==> src/rtl/sensor_conditioner.sv <==
// sensor_conditioner: moving-average front end for the relay-protection FSM.
// Keeps the last 2^LOG2_WIN raw ADC samples in a circular buffer with a running
// sum, qualifies the filtered reading with sen_enable once the window is full,
// and drops to STALE when the sample feed stops for TIMEOUT_TICKS ticks.
//
//   state    | meaning
//   ---------+----------------------------------------------------------
//   ST_FILL  | window partially populated, sen is a partial average
//   ST_RUN   | window full, sen valid, sen_enable high
//   ST_STALE | feed stalled, sen frozen, next sample restarts the window
module sensor_conditioner #(
    parameter int LOG2_WIN      = 3,
    parameter int TIMEOUT_TICKS = 63,
    parameter int RAW_W         = 12
) (
    input  logic                clk_16ms,
    input  logic                rst,
    input  logic                clear,
    input  logic                sample_valid,
    input  logic [RAW_W-1:0]    sample_data,
    output logic [15:0]         sen,
    output logic                sen_enable,
    output logic                stale,
    output logic [LOG2_WIN:0]   fill_cnt
);
    localparam int WIN    = 1 << LOG2_WIN;
    localparam int SUM_W  = RAW_W + LOG2_WIN;
    localparam int IDLE_W = 8;

    typedef enum logic [1:0] {
        ST_FILL  = 2'd0,
        ST_RUN   = 2'd1,
        ST_STALE = 2'd2
    } state_t;

    state_t state;
    state_t state_nxt;

    logic [RAW_W-1:0]    win_buf [WIN];
    logic [SUM_W-1:0]    sum;
    logic [LOG2_WIN-1:0] wp;
    logic [IDLE_W-1:0]   idle_cnt;
    logic [IDLE_W-1:0]   idle_nxt;

    logic                accept;
    logic                idle_hit;
    logic                fill_last;
    logic [SUM_W-1:0]    sum_slide;

    assign accept    = sample_valid & ~clear;
    // Old entry is subtracted even while filling; it is zero there because the buffer is flushed.
    assign sum_slide = sum + SUM_W'(sample_data) - SUM_W'(win_buf[wp]);
    assign fill_last = (fill_cnt == (LOG2_WIN+1)'(WIN - 1));

    // Saturating idle counter: cleared by any strobe, otherwise counts toward the timeout.
    always_comb begin
        idle_nxt = idle_cnt;
        if (sample_valid) begin
            idle_nxt = '0;
        end else if (idle_cnt != IDLE_W'(TIMEOUT_TICKS)) begin
            idle_nxt = idle_cnt + 1'b1;
        end
    end

    assign idle_hit = (idle_nxt == IDLE_W'(TIMEOUT_TICKS));

    // State register.
    always_ff @(posedge clk_16ms or posedge rst) begin
        if (rst) begin
            state <= ST_FILL;
        end else begin
            state <= state_nxt;
        end
    end

    // Next-state logic; clear overrides everything, a full-window accept beats the timeout.
    always_comb begin
        state_nxt = state;
        if (clear) begin
            state_nxt = ST_FILL;
        end else begin
            case (state)
                ST_FILL: begin
                    if (accept && fill_last) begin
                        state_nxt = ST_RUN;
                    end else if (idle_hit) begin
                        state_nxt = ST_STALE;
                    end
                end
                ST_RUN: begin
                    if (idle_hit) begin
                        state_nxt = ST_STALE;
                    end
                end
                ST_STALE: begin
                    if (accept) begin
                        state_nxt = ST_FILL;
                    end
                end
                default: state_nxt = ST_FILL;
            endcase
        end
    end

    // Qualifier outputs decoded straight from the state, so they are mutually exclusive.
    always_comb begin
        sen_enable = 1'b0;
        stale      = 1'b0;
        case (state)
            ST_RUN:   sen_enable = 1'b1;
            ST_STALE: stale      = 1'b1;
            default: begin
                sen_enable = 1'b0;
                stale      = 1'b0;
            end
        endcase
    end

    // Window buffer, running sum, pointer, fill count and registered filtered reading.
    always_ff @(posedge clk_16ms or posedge rst) begin
        if (rst) begin
            for (int i = 0; i < WIN; i++) begin
                win_buf[i] <= '0;
            end
            sum      <= '0;
            wp       <= '0;
            idle_cnt <= '0;
            fill_cnt <= '0;
            sen      <= '0;
        end else if (clear) begin
            for (int i = 0; i < WIN; i++) begin
                win_buf[i] <= '0;
            end
            sum      <= '0;
            wp       <= '0;
            idle_cnt <= '0;
            fill_cnt <= '0;
            sen      <= '0;
        end else begin
            idle_cnt <= idle_nxt;
            if (accept) begin
                if (state == ST_STALE) begin
                    // Restart: stale history is discarded, this sample becomes entry 0.
                    for (int i = 1; i < WIN; i++) begin
                        win_buf[i] <= '0;
                    end
                    win_buf[0] <= sample_data;
                    sum        <= SUM_W'(sample_data);
                    wp         <= LOG2_WIN'(1);
                    fill_cnt   <= (LOG2_WIN+1)'(1);
                    sen        <= 16'(sample_data >> LOG2_WIN);
                end else begin
                    win_buf[wp] <= sample_data;
                    sum         <= sum_slide;
                    wp          <= wp + 1'b1;
                    if (state == ST_FILL) begin
                        fill_cnt <= fill_cnt + 1'b1;
                    end
                    sen         <= 16'(sum_slide >> LOG2_WIN);
                end
            end
        end
    end

endmodule
==> config.mk <==
export PLATFORM = asap7
export DESIGN_NAME = sensor_conditioner
export DESIGN_NICKNAME = d
export VERILOG_FILES = /design/src/rtl/sensor_conditioner.sv
export SDC_FILE = /design/constraint.sdc
export NUM_CORES = 1
export LEC_CHECK = 0
export ABC_AREA = 1
export BUFFER_PORTS_ARGS = -buffer_cell BUFx2_ASAP7_75t_R
export CAP_MARGIN = 5
export CORE_ASPECT_RATIO = 1.75
export CORE_MARGIN = 1
export CORE_UTILIZATION = 25
export CORNER = TC
export DETAILED_ROUTE_END_ITERATION = 10
export PLACE_DENSITY_LB_ADDON = 0.3
export SYNTH_ARGS = -nofsm -noshare
export SYNTH_HDL_FRONTEND = slang
export SYNTH_SLANG_ARGS = --single-unit
export TNS_END_PERCENT = 20
==> constraint.sdc <==
# times in ps, capacitances in fF
create_clock -name clk_16ms -period 831 [get_ports clk_16ms]
set_input_delay 83.1 -clock clk_16ms [delete_from_list [all_inputs] [get_ports clk_16ms]]
set_output_delay 83.1 -clock clk_16ms [all_outputs]
set_load 1 [all_outputs]
==> asap7_excerpts/config.mk <==
# Excerpt of asap7/config.mk
# A value set with ?= is a default, which the design's own settings replace.
export DONT_USE_CELLS          = *x1p*_ASAP7* *xp*_ASAP7*
export DONT_USE_CELLS          += SDF* ICG*
export PLACE_DENSITY ?= 0.60
export MIN_ROUTING_LAYER       ?= M2
export MIN_CLK_ROUTING_LAYER   ?= M4
export MAX_ROUTING_LAYER       ?= M7
==> asap7_excerpts/tech.lef <==
# Excerpt of asap7/lef/asap7_tech_1x_201209.lef
LAYER M2
  TYPE ROUTING ;
  DIRECTION HORIZONTAL ;
  WIDTH 0.018 ;
  PITCH 0.045 0.036 ;
END M2
LAYER M3
  TYPE ROUTING ;
  DIRECTION VERTICAL ;
  PITCH 0.036 ;
  WIDTH 0.018 ;
END M3
LAYER M4
  TYPE ROUTING ;
  DIRECTION HORIZONTAL ;
  PITCH 0.048 ;
  WIDTH 0.024 ;
END M4
LAYER M5
  TYPE ROUTING ;
  DIRECTION VERTICAL ;
  PITCH 0.048 ;
  WIDTH 0.024 ;
END M5
LAYER M6
  TYPE ROUTING ;
  DIRECTION HORIZONTAL ;
  PITCH 0.064 ;
  WIDTH 0.032 ;
END M6
LAYER M7
  TYPE ROUTING ;
  DIRECTION VERTICAL ;
  PITCH 0.064 ;
  WIDTH 0.032 ;
  TYPE ROUTING ;
  DIRECTION VERTICAL ;
END M7
# Excerpt of asap7/lef/asap7sc7p5t_28_R_1x_220121a.lef
SITE asap7sc7p5t
  CLASS CORE ;
  SIZE 0.054 BY 0.270 ;
END asap7sc7p5t
==> asap7_excerpts/setRC.tcl <==
# Excerpt of asap7/setRC.tcl
# kohm/um and fF/um, for estimates until the routed wires are extracted.
set_layer_rc -layer M2 -resistance 4.62311E-02 -capacitance 1.84542E-01
set_layer_rc -layer M3 -resistance 3.63251E-02 -capacitance 1.53955E-01
set_layer_rc -layer M4 -resistance 2.03083E-02 -capacitance 1.89434E-01
set_layer_rc -layer M5 -resistance 1.93005E-02 -capacitance 1.71593E-01
set_layer_rc -layer M6 -resistance 1.18619E-02 -capacitance 1.76146E-01
set_layer_rc -layer M7 -resistance 1.25311E-02 -capacitance 1.47030E-01
set_wire_rc -signal -resistance 3.23151E-02 -capacitance 1.73323E-01
set_wire_rc -clock -resistance 5.13971E-02 -capacitance 1.44549E-01
==> asap7_excerpts/cells.lib <==
/* Excerpt of the cell library that the flow read, with its values unchanged. Cells: for some kinds
   of gate, the type with the most instances after synthesis (run 1). Some cells of the worst setup
   path after synthesis (run 1) are included. Delay tables are given for some arcs of that path, cut
   to the rows and columns near its slews and loads. Where several tables fit an arc's edges, the
   slowest sets its delay; tables that set no delay on this path are left out. The other tables are
   samples, cut to their first index points. Units and nominal conditions, the same in each file,
   are given once. Other cells, attributes and tables are omitted. */
/* asap7/lib/NLDM/asap7sc7p5t_AO_RVT_TT_nldm_211120.lib.gz */
library (asap7sc7p5t_AO_RVT_TT_nldm_211120) {
  delay_model : table_lookup;
  capacitive_load_unit (1,ff);
  leakage_power_unit : "1pW";
  time_unit : "1ps";
  voltage_unit : "1V";
  nom_temperature : 25;
  nom_voltage : 0.7;
  operating_conditions (PVT_0P7V_25C) {
    process : 1;
    temperature : 25;
    voltage : 0.7;
  }
  lu_table_template (delay_template_7x7_x1) {
    variable_1 : input_net_transition;
    variable_2 : total_output_net_capacitance;
  }
  cell (AO21x1_ASAP7_75t_R) {
    area : 0.08748;
    pin (Y) {
      direction : output;
      function : "(A1 * A2) + (B)";
      max_capacitance : 46.08;
      timing () {
        related_pin : "A2";
        timing_sense : positive_unate;
        timing_type : combinational;
        cell_fall (delay_template_7x7_x1) {
          index_1 ("40, 80");
          index_2 ("0.72, 1.44, 2.88");
          values ( \
            "28.2761, 31.4172, 36.8163", \
            "35.1346, 38.3814, 43.853" \
          );
        }
      }
    }
    pin (A1) {
      direction : input;
      capacitance : 0.556025;
      rise_capacitance : 0.556025;
      fall_capacitance : 0.547479;
    }
    pin (A2) {
      direction : input;
      capacitance : 0.57002;
      rise_capacitance : 0.57002;
      fall_capacitance : 0.56961;
    }
    pin (B) {
      direction : input;
      capacitance : 0.570737;
      rise_capacitance : 0.56451;
      fall_capacitance : 0.570737;
    }
  }
  cell (AO32x1_ASAP7_75t_R) {
    area : 0.11664;
    leakage_power () {
      value : 118.948;
    }
    pin (Y) {
      direction : output;
      function : "(A1 * A2 * A3) + (B1 * B2)";
      max_capacitance : 46.08;
    }
    pin (A1) {
      direction : input;
      capacitance : 0.502399;
      rise_capacitance : 0.498511;
      fall_capacitance : 0.502399;
    }
    pin (A2) {
      direction : input;
      capacitance : 0.416872;
      rise_capacitance : 0.416872;
      fall_capacitance : 0.413182;
    }
    pin (A3) {
      direction : input;
      capacitance : 0.465327;
      rise_capacitance : 0.465327;
      fall_capacitance : 0.461051;
    }
    pin (B1) {
      direction : input;
      capacitance : 0.443051;
      rise_capacitance : 0.443051;
      fall_capacitance : 0.443037;
    }
    pin (B2) {
      direction : input;
      capacitance : 0.401133;
      rise_capacitance : 0.401133;
      fall_capacitance : 0.395474;
    }
  }
}
/* asap7/lib/NLDM/asap7sc7p5t_INVBUF_RVT_TT_nldm_220122.lib.gz */
library (asap7sc7p5t_INVBUF_RVT_TT_nldm_211120) {
  lu_table_template (delay_template_7x7_x1) {
    variable_1 : input_net_transition;
    variable_2 : total_output_net_capacitance;
  }
  cell (BUFx4f_ASAP7_75t_R) {
    area : 0.11664;
    pin (Y) {
      direction : output;
      function : "A";
      max_capacitance : 184.32;
      timing () {
        related_pin : "A";
        timing_sense : positive_unate;
        timing_type : combinational;
        cell_rise (delay_template_7x7_x1) {
          index_1 ("10, 20, 40");
          index_2 ("5.76, 11.52");
          values ( \
            "21.4667, 27.5154", \
            "24.7324, 30.7449", \
            "29.9432, 36.0322" \
          );
        }
      }
    }
    pin (A) {
      direction : input;
      capacitance : 1.00419;
      rise_capacitance : 1.00419;
      fall_capacitance : 1.00375;
    }
  }
  cell (INVx1_ASAP7_75t_R) {
    area : 0.04374;
    leakage_power () {
      value : 51.1588;
    }
    pin (Y) {
      direction : output;
      function : "!A";
      max_capacitance : 46.08;
      timing () {
        related_pin : "A";
        timing_sense : negative_unate;
        timing_type : combinational;
        cell_fall (delay_template_7x7_x1) {
          index_1 ("10, 20, 40, 80");
          index_2 ("0.72, 1.44, 2.88");
          values ( \
            "7.71302, 10.1596, 14.8368", \
            "10.1061, 13.3743, 18.4017", \
            "13.269, 17.8226, 24.5832", \
            "17.3575, 23.7179, 33.1966" \
          );
        }
      }
    }
    pin (A) {
      direction : input;
      capacitance : 0.619928;
      rise_capacitance : 0.619928;
      fall_capacitance : 0.619647;
    }
  }
}
/* asap7/lib/NLDM/asap7sc7p5t_OA_RVT_TT_nldm_211120.lib.gz */
library (asap7sc7p5t_OA_RVT_TT_nldm_211120) {
  lu_table_template (delay_template_7x7_x1) {
    variable_1 : input_net_transition;
    variable_2 : total_output_net_capacitance;
  }
  cell (OA211x2_ASAP7_75t_R) {
    area : 0.11664;
    pin (Y) {
      direction : output;
      function : "(A1 * B * C) + (A2 * B * C)";
      max_capacitance : 92.16;
      timing () {
        related_pin : "C";
        timing_sense : positive_unate;
        timing_type : combinational;
        when : "(A1 * !A2 * B)";
        cell_rise (delay_template_7x7_x1) {
          index_1 ("10, 20, 40");
          index_2 ("1.44, 2.88, 5.76");
          values ( \
            "28.2983, 32.4518, 39.37", \
            "30.1584, 34.3029, 41.2192", \
            "33.4002, 37.5604, 44.5144" \
          );
        }
      }
    }
    pin (A1) {
      direction : input;
      capacitance : 0.488092;
      rise_capacitance : 0.483123;
      fall_capacitance : 0.488092;
    }
    pin (A2) {
      direction : input;
      capacitance : 0.516908;
      rise_capacitance : 0.516651;
      fall_capacitance : 0.516908;
    }
    pin (B) {
      direction : input;
      capacitance : 0.393812;
      rise_capacitance : 0.393812;
      fall_capacitance : 0.387549;
    }
    pin (C) {
      direction : input;
      capacitance : 0.404454;
      rise_capacitance : 0.404454;
      fall_capacitance : 0.395856;
    }
  }
}
/* asap7/lib/NLDM/asap7sc7p5t_SEQ_RVT_TT_nldm_220123.lib */
library (asap7sc7p5t_SEQ_RVT_TT_nldm_220123) {
  lu_table_template (delay_template_7x7) {
    variable_1 : input_net_transition;
    variable_2 : total_output_net_capacitance;
  }
  power_lut_template (passive_power_template_7x1) {
    variable_1 : input_transition_time;
  }
  cell (DFFASRHQNx1_ASAP7_75t_R) {
    area : 0.37908;
    leakage_power () {
      value : 288.555;
    }
    pin (QN) {
      direction : output;
      function : "IQN";
      max_capacitance : 46.08;
      timing () {
        related_pin : "CLK";
        timing_sense : non_unate;
        timing_type : rising_edge;
        cell_fall (delay_template_7x7) {
          index_1 ("5, 10");
          index_2 ("1.44, 2.88");
          values ( \
            "58.133, 67.2161", \
            "59.8579, 68.9454" \
          );
        }
      }
    }
    pin (CLK) {
      direction : input;
      capacitance : 0.462899;
      rise_capacitance : 0.462899;
      fall_capacitance : 0.461096;
      internal_power () {
        when : "(!D * !RESETN * !SETN * !QN)";
        rise_power (passive_power_template_7x1) {
          index_1 ("5, 10");
          values ( \
            "0.267014, 0.264108" \
          );
        }
      }
    }
    pin (D) {
      direction : input;
      capacitance : 0.561679;
      rise_capacitance : 0.561679;
      fall_capacitance : 0.558755;
    }
    pin (RESETN) {
      direction : input;
      capacitance : 0.73979;
      rise_capacitance : 0.73979;
      fall_capacitance : 0.737324;
    }
    pin (SETN) {
      direction : input;
      capacitance : 1.07945;
      rise_capacitance : 1.07724;
      fall_capacitance : 1.07945;
    }
    ff (IQN,IQNN) {
      clear : "!SETN";
      clocked_on : "CLK";
      next_state : "!D";
      preset : "!RESETN";
    }
  }
}
/* asap7/lib/NLDM/asap7sc7p5t_SIMPLE_RVT_TT_nldm_211120.lib.gz */
library (asap7sc7p5t_SIMPLE_RVT_TT_nldm_211120) {
  lu_table_template (delay_template_7x7_x1) {
    variable_1 : input_net_transition;
    variable_2 : total_output_net_capacitance;
  }
  cell (FAx1_ASAP7_75t_R) {
    area : 0.20412;
    pin (CON) {
      direction : output;
      function : "(!A * !B) + (!A * !CI) + (!B * !CI)";
      max_capacitance : 46.08;
      timing () {
        related_pin : "CI";
        timing_sense : negative_unate;
        timing_type : combinational;
        when : "(A * !B)";
        cell_fall (delay_template_7x7_x1) {
          index_1 ("20, 40");
          index_2 ("0.72, 1.44, 2.88");
          values ( \
            "18.8853, 23.1991, 31.6901", \
            "24.4416, 29.6789, 38.1638" \
          );
        }
      }
    }
    pin (SN) {
      direction : output;
      function : "(A * B * !CI) + (A * !B * CI) + (!A * B * CI) + (!A * !B * !CI)";
      max_capacitance : 46.08;
    }
    pin (A) {
      direction : input;
      capacitance : 1.82696;
      rise_capacitance : 1.82329;
      fall_capacitance : 1.82696;
    }
    pin (B) {
      direction : input;
      capacitance : 1.99671;
      rise_capacitance : 1.99586;
      fall_capacitance : 1.99671;
    }
    pin (CI) {
      direction : input;
      capacitance : 1.49446;
      rise_capacitance : 1.4923;
      fall_capacitance : 1.49446;
    }
  }
}
* After elaboration in Yosys (flattened, before gate mapping) *
Index checks and enable logic that the tools add are counted.

word-level totals
  output and inout port bits = 22
  ROM bits = 0
  latch bits = 0
  bits in writable memories = 0
  memories kept = 0
  register bits after elaboration = 144
  word-level logic and storage cells = 68

operators by class
  div/mod/pow operators = 0
  order comparisons = 2
  reduce and logical (&&, ||, !) cells = 6
  add/sub/neg operators = 5
  multiplexer cells = 32
  multipliers = 0
  shifts and indexed selects = 0
  bitwise operators = 3
  eq/ne operators = 6

operators with widths
  cell                   number
  $mux W96               3
  $bwmux W96             1
  $mux W12               4
  $mux W15               3
  $bmux W12 S3           1
  $demux W12 S3          1
  $mux W16               2
  $mux W8                3
  $mux W4                4
  $add A15 B12 Y15       1
  $sub A15 B12 Y15       1
  $mux W3                3
  $add A8 B1 Y8 const B  1
  $eq A8 B6 Y1 const B   1
  $mux W2                4
  $ne A8 B6 Y1 const B   1
  $pmux W2 S3            1
  $add A4 B1 Y4 const B  1
  $eq A4 B3 Y1 const B   1
  $ge A4 B4 Y1 const B   1
  $lt A4 B1 Y1 const B   1
  $not A3 Y4             1
  $add A3 B1 Y3 const B  1
  $ne A3 B3 Y1 const B   1
  10 further kinds       12

* Depth between registers and ports, before layout *
Gate-level depths: netlist (run 1).

  depth in word-level cells = 9
  mapped depth = 21
  mapped depth without buffers = 18

* Least setup slack after synthesis (run 1) *
No wires, ideal clock.

  kind = register to register
  start = register wp[0]
  end = register sum[10]
  path slack = 240.5 ps
  arrival time = 563.5 ps
  buffers on the path = 3
  library setup time = 27.1 ps
  data required time = 803.9 ps
  clock period less this slack = 590.5 ps
  cell stages (with the launch flop) = 21
  path through = DFFASRHQNx1 > BUFx12f > INVx4 > BUFx4f > NOR2x1 > BUFx2 > NAND2x1 > OA211x2 > NOR2x1 > AO21x1 > FAx1 > INVx1 > FAx1 > AO21x1 > AOI21x1 > INVx1 > AO21x1 > AO21x1 > XOR2x2 > NOR2x1 > OAI22x1

between the ends
  word-level cells in the longest chain between the ends = 8

ends and longest elaborated chain
  element                                       line  text
  from (decl)                                   41    logic [LOG2_WIN-1:0] wp;
  from (signal assigned)                        155   wp <= wp + 1'b1;
  $not A3 Y4 (not written as such)              52    assign sum_slide = sum + SUM_W'(sample_data) - SUM_W'(win_buf[wp]);
  $bmux W12 S3                                  52
  $mux W12 (not written as such) (2 in series)  52
  $sub A15 B12 Y15                              52
  $mux W15                                      142   if (state == ST_STALE) begin
  $mux W15                                      141   if (accept) begin
  $mux W15                                      130   end else if (clear) begin
  to (signal assigned)                          148   sum <= SUM_W'(sample_data);
  to (signal assigned)                          154   sum <= sum_slide;
  to (decl)                                     40    logic [SUM_W-1:0] sum;

No other way between the ends. The select of a mux whose other input is x is not followed.
A chain may end at the register's enable or synchronous reset.

* Worst setup path in the final report (run 1) *
Same ends and word-level chain as after synthesis.

* The excerpt's cells in the synthesized netlist (run 1) *
cells by type
  cell                           number  area (sq um)
  INVx1                          168     7.348
  DFFASRHQNx1                    128     48.522
  AO32x1                         89      10.381
  AO21x1                         45      3.937
  FAx1                           12      2.449
  OA211x2                        3       0.350
  BUFx4f                         1       0.117
  types not in the excerpt (30)  377     39.643
  all cells                      823     112.747

* Slew, load and delay along the worst setup path after synthesis (run 1) *
No wires, ideal clock.

launch
  kind = register to register
  clock arrival at the launching flip-flop = 0.0 ps

arc by arc
  cell         arc        edge in and out  input slew (ps)  load capacitance (fF)  cell delay (ps)
  DFFASRHQNx1  CLK -> QN  rise -> fall     0.0              2.34                   62.1
  BUFx12f      A -> Y     fall -> fall     34.3             12.48                  28.6
  INVx4        A -> Y     fall -> rise     13.6             4.06                   10.7
  BUFx4f       A -> Y     rise -> rise     12.5             6.58                   23.2
  NOR2x1       B -> Y     rise -> fall     18.5             3.05                   19.9
  BUFx2        A -> Y     fall -> fall     31.7             5.87                   36.1
  NAND2x1      B -> Y     fall -> rise     24.4             0.40                   12.6
  OA211x2      C -> Y     rise -> rise     12.4             1.02                   27.5
  NOR2x1       B -> Y     rise -> fall     12.6             0.57                   9.2
  AO21x1       B -> Y     fall -> fall     14.8             1.49                   26.5
  FAx1         CI -> SN   fall -> fall     15.1             2.73                   77.9
  INVx1        A -> Y     fall -> rise     62.2             1.49                   25.1
  FAx1         CI -> CON  rise -> fall     29.0             2.24                   30.9
  AO21x1       A2 -> Y    fall -> fall     43.7             1.88                   33.7
  AOI21x1      A2 -> Y    fall -> rise     18.1             1.56                   17.1
  INVx1        A -> Y     rise -> fall     21.8             1.14                   12.3
  AO21x1       A1 -> Y    fall -> fall     13.2             2.31                   28.4
  AO21x1       A1 -> Y    fall -> fall     20.0             0.92                   25.3
  XOR2x2       A -> Y     fall -> rise     11.3             1.02                   33.1
  NOR2x1       B -> Y     rise -> fall     10.9             1.07                   10.5
  OAI22x1      A1 -> Y    fall -> rise     17.5             0.56                   12.6

at the end point
  arrival time = 563.5 ps
  data required time = 803.9 ps
  path slack = 240.5 ps

==> run_results.csv, run 1 <==
group,metric,value,unit
run_status,outcome,"finished clean",
detailed_routing,vias,8042,
finish,final_cells,1174,
sta,grt_setup_unrepaired,"false",
synth,ys_warn_count,1,
setup_path,critical_path_buf_inv_count,4,
synth,yosysTopAreaCell,"DFFASRHQNx1",
sta,worstMarginPinSlew,262,ps
finish,utilization,29.3,%
finish,syn_to_final_growth,15.4,%
sta,holdWs,22.9,ps
sta,fin_crit_sh,79.6,%
global_routing,grt_overflow,0,
setup_path,arrival,716,ps
setup_path,startpoint_type,"flip-flop",
power,p_leak,85.7,nW
job,drv_cap,0,
sta,setup_viol,0,
finish,most-common-layout-cells,"INVx1 (167), DFFASRHQNx1 (128), TIEHIx1 (128), AO32x1 (89)",
placed_design,place_ws,175,ps
power,power,0.656,mW
floorplanning,dieArea,543,um^2
detailed_routing,wl_m4,173,um
global_routing,gr-usage-all-layers,6.32,%
finish,finalInstanceArea,130,um^2
synth,ys_ff_latch,128,
sta,final_max_slew_viol_count,0,
sta,fin_tns_setup,0,ps
synth,syn_area,113,um^2
clocking,cts_tree,"built",
global_routing,grt_pass1_vias,7307,
global_routing,grt_max_degree,87,
floorplanning,num_rows,103,
placed_design,dp_cells,1142,
floorplanning,ios,38,
synth,ys_types,37,
finish,final_common_cell,"INVx1",
clocking,cts_setup_buffers,0,
floorplanning,dieWidth,18.1,um
synth,synth_seq_area_share,43.0,%
synth,avgSynthCellArea,0.137,um^2
sta,setup_ws,170,ps
sta,fin_crit,661,ps
sta,fin_skew,7.85,ps
clocking,clkSlewWorstSetupHoldPaths,12,ps
sta,max_slew_margin,18.1,%
floorplanning,initial_core_util,25.4,%
placed_design,place.gp.congestion,0.571,
min_path,min_path_type,"in2async",
synth,synthTopCellsByArea,"DFFASRHQNx1 (43%), AO32x1 (9.2%), INVx1 (6.5%)",
sta,report.final.hold_viol_count,0,
synth,yosys.area.top_type_share,43.0,%
setup_path,cpMostUsedCell,"AO21x1",
finish,final_nets,983,
floorplanning,die_h,30.1,um
sta,fmax,1.51,GHz
setup_path,critPathMaxFanout,34,
finish,drive_gt1_share,21.4,%
placed_design,dp_hpwl,2.12,mm
clocking,clockBufferDepth,2,
detailed_routing,vias_per_cell,6.85,
setup_path,worst_setup_path_end_kind,"flip-flop",
global_routing,grt_pass1_wl,4.22,mm
floorplanning,coreArea,445,um^2
setup_path,cp_slowest_cell,"FAx1",
synth,syn_inst,823,
placed_design,place_area,123,um^2
setup_path,reg2reg_from,"wp[0]$_DFFE_PP0P_",
detailed_routing,drcViolationCount,0,
setup_path,critPathMaxStageDelay,83,ps
setup_path,cpLargestDelayFamily,"compound AO/OA/AOI/OAI gates",
detailed_routing,ant_nets,0,
detailed_routing,wl_per_cell,2.38,um
detailed_routing,wirelength,2.79,mm
power,pwr_density_cell,5040,mW/mm^2
placed_design,port_buffers,33,
clocking,clk_latency,81,ps
clocking,clkSinkCount,128,
power,ir_worst_vdd,2.55,mV
setup_path,crit_start,"wp[0]$_DFFE_PP0P_",
detailed_routing,drtIter0Drc,180,
clocking,clockRootBuffer,"BUFx8",
clocking,ctsResizeCount,0,
setup_path,worstPathRequired,886,ps
clocking,cts_buffers,17,
detailed_routing,dr_wl_m3,1.64,mm
clocking,h-tree-depth,4,
clocking,ctsHoldBuffers,0,
setup_path,crit_type,"reg2reg",
detailed_routing,drtPass1Iterations,4,
finish,num_antenna_cells,0,
setup_path,path_cells,"BUFx3 > NOR2x1 > INVx1 > OA211x2 > NOR2x1 > AO21x1 > FAx1 > INVx1 > FAx1 > AO21x1 > AOI21x1 > INVx1 > AO21x1 > AO21x1 > XOR2x2 > NOR2x1 > OAI22x1",
detailed_routing,drt-m2-wl,912,um
==> cells by family (layout without fill, tap and decap cells) <==
logic type,after synthesis,after routing,share of synthesized area [%]
buf+inv,234,249,11.2
fa+ha+maj,13,13,2.29
xor+xnor,20,20,2.87
compound gates,285,285,29.0
simple gates,141,141,11.5
other cells,2,132,0.0776
flops,128,128,43.0
==> final timing paths <==
check | to | slack [ps] | depth (start not counted)
max | sum[10]$_DFFE_PP0P_ | 170 | 17
min | win_buf[11]$_DFFE_PP0P_ | 23 | 2
max reg2reg | sum[10]$_DFFE_PP0P_ | 170 | 17
min reg2reg | sen[11]$_DFFE_PP0P_ | 64 | 1
max in group asynchronous | win_buf[25]$_DFFE_PP0P_ | 646 | 3
min in group clk_16ms | win_buf[37]$_DFFE_PP0P_ | 31 | 2
==> Yosys cell counts, drive strengths merged <==
library cell / count
AO32: 89
OAI22: 6
AND3: 17
TIELO: 1
AO22: 16
TIEHI: 1
BUF: 64
NAND3: 5
AO21: 45
AND2: 40
XNOR2: 3
DFFASRHQN: 128
FA: 12
OA22: 9
NOR2: 49
MAJ: 1
OA211: 3
XOR2: 17
AOI221: 1
OR2: 2
AOI211: 1
OR3: 1
OA21: 47
OAI21: 25
AOI21: 21
NAND2: 25
AND4: 2
AO221: 22
INV: 170
==> cell type report <==
class,count,area (um^2)
Tap cell,206,6.01
Fill cell,2071,314
Clock buffer,22,6.17
Sequential cell,128,48.5
Clock inverter,10,0.904
Tie cell,132,5.77
Multi-Input combinational cell,459,51.5
Timing Repair Buffer,47,3.69
Inverter,170,7.54
==> where the power goes <==
group          internal, mW  leakage (nW)  switching [mW]
clock network         0.162          10.7          0.0930
logic                 0.124          56.4           0.140
registers             0.126          18.5          0.0114
==> per-layer routing <==
layer / global-route usage, % / vias to the layer above / share of wire, %
M4: 1.51 / 38 / 6.2
M1: - / 2921 / -
M5: 1.70 / 0 / 2.4
M7: 0 / - / 0
M3: 15.0 / 366 / 59
M6: 0 / 0 / 0
M2: 12.1 / 4717 / 33
==> sequential cells by signal, indices dropped and copies added, names as in the netlist <==
register,cells
wp,3
sum,14
win_buf,96
fill_cnt,4
state,2
idle_cnt,8
sen,1
Power figures use the tool's default switching activity.
==> run 2: changes to the inputs <==
==> constraint.sdc (replaced) <==
# times in ps, capacitances in fF
create_clock -name clk_16ms -period 555 [get_ports clk_16ms]
set_input_delay 55.5 -clock clk_16ms [delete_from_list [all_inputs] [get_ports clk_16ms]]
set_output_delay 55.5 -clock clk_16ms [all_outputs]
set_load 1 [all_outputs]
==> run_results.csv, run 2 (synthesis gave the netlist of run 1 again) <==
group,metric,value,unit
clocking,cts_tree,"built",
sta,fin_tns_setup,0,ps
sta,fmax,1.84,GHz
floorplanning,coreArea,445,um^2
sta,fin_crit,542,ps
setup_path,critPathMaxFanout,8,
setup_path,critPathMaxStageDelay,86,ps
clocking,clockBufferDepth,2,
clocking,clkSinkCount,128,
setup_path,cp_slowest_cell,"DFFASRHQNx1",
setup_path,critical_path_buf_inv_count,3,
finish,num_antenna_cells,0,
floorplanning,dieArea,543,um^2
detailed_routing,wirelength,2.82,mm
detailed_routing,dr_wl_m3,1.64,mm
finish,final_common_cell,"INVx1",
power,ir_worst_vdd,4.47,mV
sta,setup_viol,0,
finish,largest_reg_flops,96,
sta,fin_crit_sh,97.7,%
clocking,clkSlewWorstSetupHoldPaths,13,ps
run_status,violations,"hold timing",
floorplanning,die_h,30.1,um
sta,worstMarginPinSlew,241,ps
finish,top_regs,"win_buf: 96 flops, sum: 14 flops, idle_cnt: 8 flops",
detailed_routing,drt-m2-wl,961,um
power,pwr_density_cell,7570,mW/mm^2
run_status,outcome,"finished, violations left",
global_routing,gr-usage-all-layers,6.39,%
setup_path,crit_type,"reg2reg",
detailed_routing,vias_per_cell,6.76,
global_routing,grt_pass1_vias,7333,
floorplanning,dieWidth,18.1,um
clocking,cts_buffers,17,
placed_design,place.gp.congestion,0.572,
detailed_routing,wl_m4,154,um
sta,max_slew_margin,24.5,%
sta,final_max_slew_viol_count,0,
job,drv_cap,0,
placed_design,place_ws,5.53,ps
sta,setup_ws,12.7,ps
setup_path,startpoint_type,"flip-flop",
setup_path,reg2reg_slack,13,ps
finish,most-common-layout-cells,"INVx1 (167), DFFASRHQNx1 (128), TIEHIx1 (128), AO32x1 (89), OA21x2 (47)",
sta,holdWs,-1.58,ps
floorplanning,ios,38,
sta,report.final.hold_viol_count,2,
floorplanning,initial_core_util,25.4,%
finish,syn_to_final_growth,17.8,%
clocking,h-tree-depth,4,
setup_path,ff2ff_path_depth,16,
setup_path,worstPathRequired,611,ps
setup_path,path_cells,"NOR2x2 > BUFx3 > AO221x1 > OA22x2 > FAx1 > BUFx3 > XOR2x2 > AO21x1 > AO21x2 > AOI21x1 > INVx1 > AO21x2 > AO21x1 > XOR2x2 > NOR2x1 > OAI22x1",
finish,regMostFlops,"win_buf",
min_path,min_path_type,"in2async",
clocking,clk_latency,82,ps
sta,fin_skew,8.75,ps
sta,grt_setup_unrepaired,"true",
global_routing,grt_max_degree,70,
detailed_routing,vias,8110,
setup_path,cp.depth,16,
power,p_leak,90.2,nW
placed_design,dp_hpwl,2.14,mm
detailed_routing,drtIter0Drc,242,
detailed_routing,ant_nets,0,
detailed_routing,drtPass1Iterations,4,
global_routing,grt_overflow,0,
finish,final_nets,1008,
floorplanning,num_rows,103,
global_routing,grt_pass1_wl,4.24,mm
detailed_routing,wl_per_cell,2.35,um
setup_path,cpLargestDelayFamily,"compound AO/OA/AOI/OAI gates",
placed_design,port_buffers,33,
clocking,clockRootBuffer,"BUFx8",
setup_path,worst_setup_path_end_kind,"flip-flop",
detailed_routing,drcViolationCount,0,
setup_path,arrival,598,ps
finish,drive_gt1_share,23.8,%
-- run 2: power by group --
part	switching [mW]	internal [mW]	total, mW
sequential	0.0164	0.188	0.205
clock	0.138	0.242	0.380
combinational	0.220	0.200	0.420
total	0.374	0.631	1.00
-- run 2: what timing repair did --
action / 4_1_cts / 5_1_grt
hold buffers: 1 / 0
setup endpoints to repair: 0 / 4
endpoints found under the hold margin: 2 / 0
resized for setup: 0 / 4
setup buffers: 0 / 7
-- run 2: routing by layer --
| layer | vias to the layer above | global-route usage, % | share of wire, % |
|---|---|---|---|
| M7 | - | 0 | 0 |
| M3 | 357 | 15.0 | 58 |
| M4 | 40 | 1.43 | 5.5 |
| M5 | 0 | 1.96 | 2.3 |
| M6 | 0 | 0 | 0 |
| M2 | 4741 | 12.3 | 34 |
| M1 | 2972 | - | - |
-- run 2: worst reg2reg max path, stage by stage (launching register included) --
cell and delay [ps]:
DFFASRHQNx1 86, NOR2x2 39, BUFx3 29, AO221x1 29, OA22x2 29, FAx1 53, BUFx3 27, XOR2x2 30
AO21x1 23, AO21x2 30, AOI21x1 18, INVx1 14, AO21x2 29, AO21x1 24, XOR2x2 34, NOR2x1 11
OAI22x1 14
-- run 2: final timing paths --
path,from,to
setup / recovery,wp[1]$_DFFE_PP0P_,sum[10]$_DFFE_PP0P_
hold / removal,rst,win_buf[25]$_DFFE_PP0P_
setup reg to reg,wp[1]$_DFFE_PP0P_,sum[10]$_DFFE_PP0P_
hold reg to reg,sen[11]$_DFFE_PP0P_,sen[11]$_DFFE_PP0P_
max in group asynchronous,rst,win_buf[30]$_DFFE_PP0P_
min in group clk_16ms,sample_data[2],win_buf[38]$_DFFE_PP0P_
-- run 2: layout make-up --
cell class	count	area, um^2
clock buffer	22	6.17
timing repair buffer	72	6.18
tap	206	6.01
fill	2077	312
tie	132	5.77
sequential	128	48.5
clock inverter	10	0.904
inverter	170	7.60
multi-input combinational	459	51.7
-- run 2: through the flow --
stage          power [mW]  cell area [um^2]  util, %  cells  hold slack, ps
5_1_grt              1.04               133     29.9   1199            2.07
4_1_cts              1.01               132     29.7   1192            3.63
2_1_floorplan       0.567               119        -    953            61.2
6_report             1.01               133     29.9   1199           -1.58
3_3_place_gp        0.623               125     28.1   1159            63.6
3_5_place_dp        0.624               125     28.1   1159            63.8
==> run 3: changes to the inputs <==
--- a/config.mk
+++ b/config.mk
@@ -10,7 +10,7 @@
 export CAP_MARGIN = 5
 export CORE_ASPECT_RATIO = 1.75
 export CORE_MARGIN = 1
-export CORE_UTILIZATION = 25
+export CORE_UTILIZATION = 56
 export CORNER = TC
 export DETAILED_ROUTE_END_ITERATION = 10
 export PLACE_DENSITY_LB_ADDON = 0.3
==> run_results.csv, run 3 (synthesis gave the netlist of run 1 again) <==
group,metric,value,unit
setup_path,ff2ff_path_depth,17,
detailed_routing,wl_per_cell,2.18,um
global_routing,grt.busiest_layer,"M3",
detailed_routing,drcViolationCount,0,
global_routing,grt_max_degree,75,
setup_path,reg2reg_slack,13,ps
floorplanning,coreArea,199,um^2
setup_path,crit_start,"wp[0]$_DFFE_PP0P_",
setup_path,arrival,604,ps
finish,final_common_cell,"INVx1",
floorplanning,num_rows,69,
finish,most-common-layout-cells,"INVx1 (167), DFFASRHQNx1 (128), TIEHIx1 (128), AO32x1 (89), OA21x2 (47)",
clocking,cts_buffers,17,
setup_path,critPathMaxFanout,12,
run_status,outcome,"finished clean",
setup_path,crit_type,"reg2reg",
power,p_clk_share,31.6,%
power,power_switching,0.350,mW
floorplanning,initial_core_util,56.6,%
clocking,clk_latency,85,ps
job,drv_cap,0,
power,p_comb_share,45.5,%
detailed_routing,ant_nets,0,
floorplanning,die_h,20.8,um
setup_path,startpoint_type,"flip-flop",
min_path,min_to,"win_buf[36]$_DFFE_PP0P_",
clocking,h-tree-depth,4,
sta,worstMarginPinSlew,235,ps
clocking,clockBufferDepth,2,
setup_path,reg2reg_from,"wp[0]$_DFFE_PP0P_",
sta,max_slew_margin,26.5,%
sta,final_max_slew_viol_count,0,
finish,final.fill_count,1084,
global_routing,m4_usage,1.90,%
power,ir_worst_vdd,3.96,mV
placed_design,place_ws,13.7,ps
floorplanning,dieWidth,12.7,um
detailed_routing,drtIter0Drc,191,
finish,finalInstanceArea,128,um^2
finish,final_nets,999,
power,netSwitchingFraction,39.3,%
placed_design,port_buffers,33,
finish,num_antenna_cells,0,
sta,grt_setup_unrepaired,"false",
global_routing,grt_pass1_vias,7544,
floorplanning,ios,38,
power,pwr_density_cell,6970,mW/mm^2
finish,drive_gt1_share,22.9,%
detailed_routing,vias,8195,
power,p_leak,85.5,nW
clocking,clkSlewWorstSetupHoldPaths,15,ps
detailed_routing,wirelength,2.45,mm
placed_design,dp_hpwl,1.84,mm
sta,report.final.hold_viol_count,0,
min_path,min_path_cells,2,
sta,fin_skew,5.39,ps
finish,largest_reg_flops,96,
sta,setup_viol,0,
global_routing,grtUsagem2,22.6,%
finish,syn_to_final_growth,13.5,%
setup_path,r2r_end,"sum[10]$_DFFE_PP0P_",
sta,fin_tns_setup,0,ps
sta,fin_crit,542,ps
floorplanning,dieArea,264,um^2
detailed_routing,vias_per_cell,7.30,
global_routing,grt_pass1_wl,3.86,mm
clocking,clkSinkCount,128,
clocking,clockRootBuffer,"BUFx4",
setup_path,worst_setup_path_end_kind,"flip-flop",
global_routing,grt_overflow,0,
finish,top_regs,"win_buf: 96 flops, sum: 14 flops, idle_cnt: 8 flops",
placed_design,place.gp.congestion,0.561,
power,power_frac_seq,22.9,%
min_path,min_path_type,"in2reg",
placed_design,place_area,122,um^2
finish,regMostFlops,"win_buf",
global_routing,gr-usage-all-layers,11.4,%
power,power.internal,0.541,mW
sta,setup_ws,13.1,ps
min_path,hp-start,"sample_data[0]",
global_routing,m3_usage,27.8,%
finish,utilization,64.3,%
sta,fmax,1.85,GHz
setup_path,worstPathRequired,617,ps
detailed_routing,drtPass1Iterations,6,
clocking,cts_tree,"built",
sta,fin_crit_sh,97.6,%
[run 3: changes by cell type in the layout (fill, tap and decap cells not counted), sizes merged]
cell	previous run	this run
BUF	94	85
[run 3: worst max-delay path by stage]
stage,to,slack (ps),depth (start not counted)
floorplan,sum[10]$_DFFE_PP0P_,-12,20
global placement,sum[10]$_DFFE_PP0P_,20,18
finish,sum[10]$_DFFE_PP0P_,13,17
global route,sum[13]$_DFFE_PP0P_,0.2,17
detailed placement,sum[10]$_DFFE_PP0P_,14,18
CTS,sum[10]$_DFFE_PP0P_,12,17
[run 3: per-layer routing]
layer  wire [um]  part of all wire (%)
M6             0                     0
M7             0                     0
M2           729                    30
M4           219                   8.9
M5            42                   1.7
M3          1460                    60
[run 3: area by class of cell]
| cell class | instances | area (um^2) | area share (%) |
|---|---|---|---|
| multi-input cells | 459 | 51.7 | 40.4 |
| well taps | 138 | 4.02 | 3.14 |
| flip-flops and latches | 128 | 48.5 | 37.9 |
| clock inverters | 10 | 0.933 | 0.729 |
| tie cells | 132 | 5.77 | 4.51 |
| repair buffers | 63 | 5.35 | 4.18 |
| inverters | 170 | 7.58 | 5.92 |
| clock buffers | 22 | 4.17 | 3.26 |
[run 3: power by group through the flow]
stage / Sequential [mW] / Combinational [mW] / Clock (mW)
after floorplan: 0.206 / 0.361 / 0
after global placement: 0.208 / 0.397 / 0
after detailed placement: 0.208 / 0.400 / 0
after CTS: 0.204 / 0.401 / 0.283
after global routing: 0.205 / 0.424 / 0.291
final: 0.204 / 0.406 / 0.282
[run 3: worst max-delay path, cell delays in order, from the launching register on]
cell and delay, ps:
DFFASRHQNx1 56, BUFx3 32, INVx8 17, NOR2x2 23, BUFx6f 27, AO221x1 30, OA22x2 31, FAx1 57
OR2x2 44, AND3x1 24, AO21x1 27, AOI21x1 19, INVx1 14, AO21x1 30, AO21x1 26, XOR2x2 34
NOR2x1 11, OAI22x1 14
[run 3: timing repair]
action                     CTS  global route
setup endpoints to repair    0             3
setup buffers                0             6
hold endpoints to repair     4             0
gates resized for setup      0             4
hold buffers                 2             0
[run 3: per-stage QoR]
| step | power, mW | hold slack (ps) | instances |
|---|---|---|---|
| floorplan | 0.567 | 61.2 | 953 |
| global placement | 0.606 | 63.0 | 1082 |
| global route | 0.920 | 1.13 | 1122 |
| detailed placement | 0.608 | 64.1 | 1082 |
| finish | 0.892 | 3.33 | 1122 |
| CTS | 0.889 | 1.89 | 1116 |
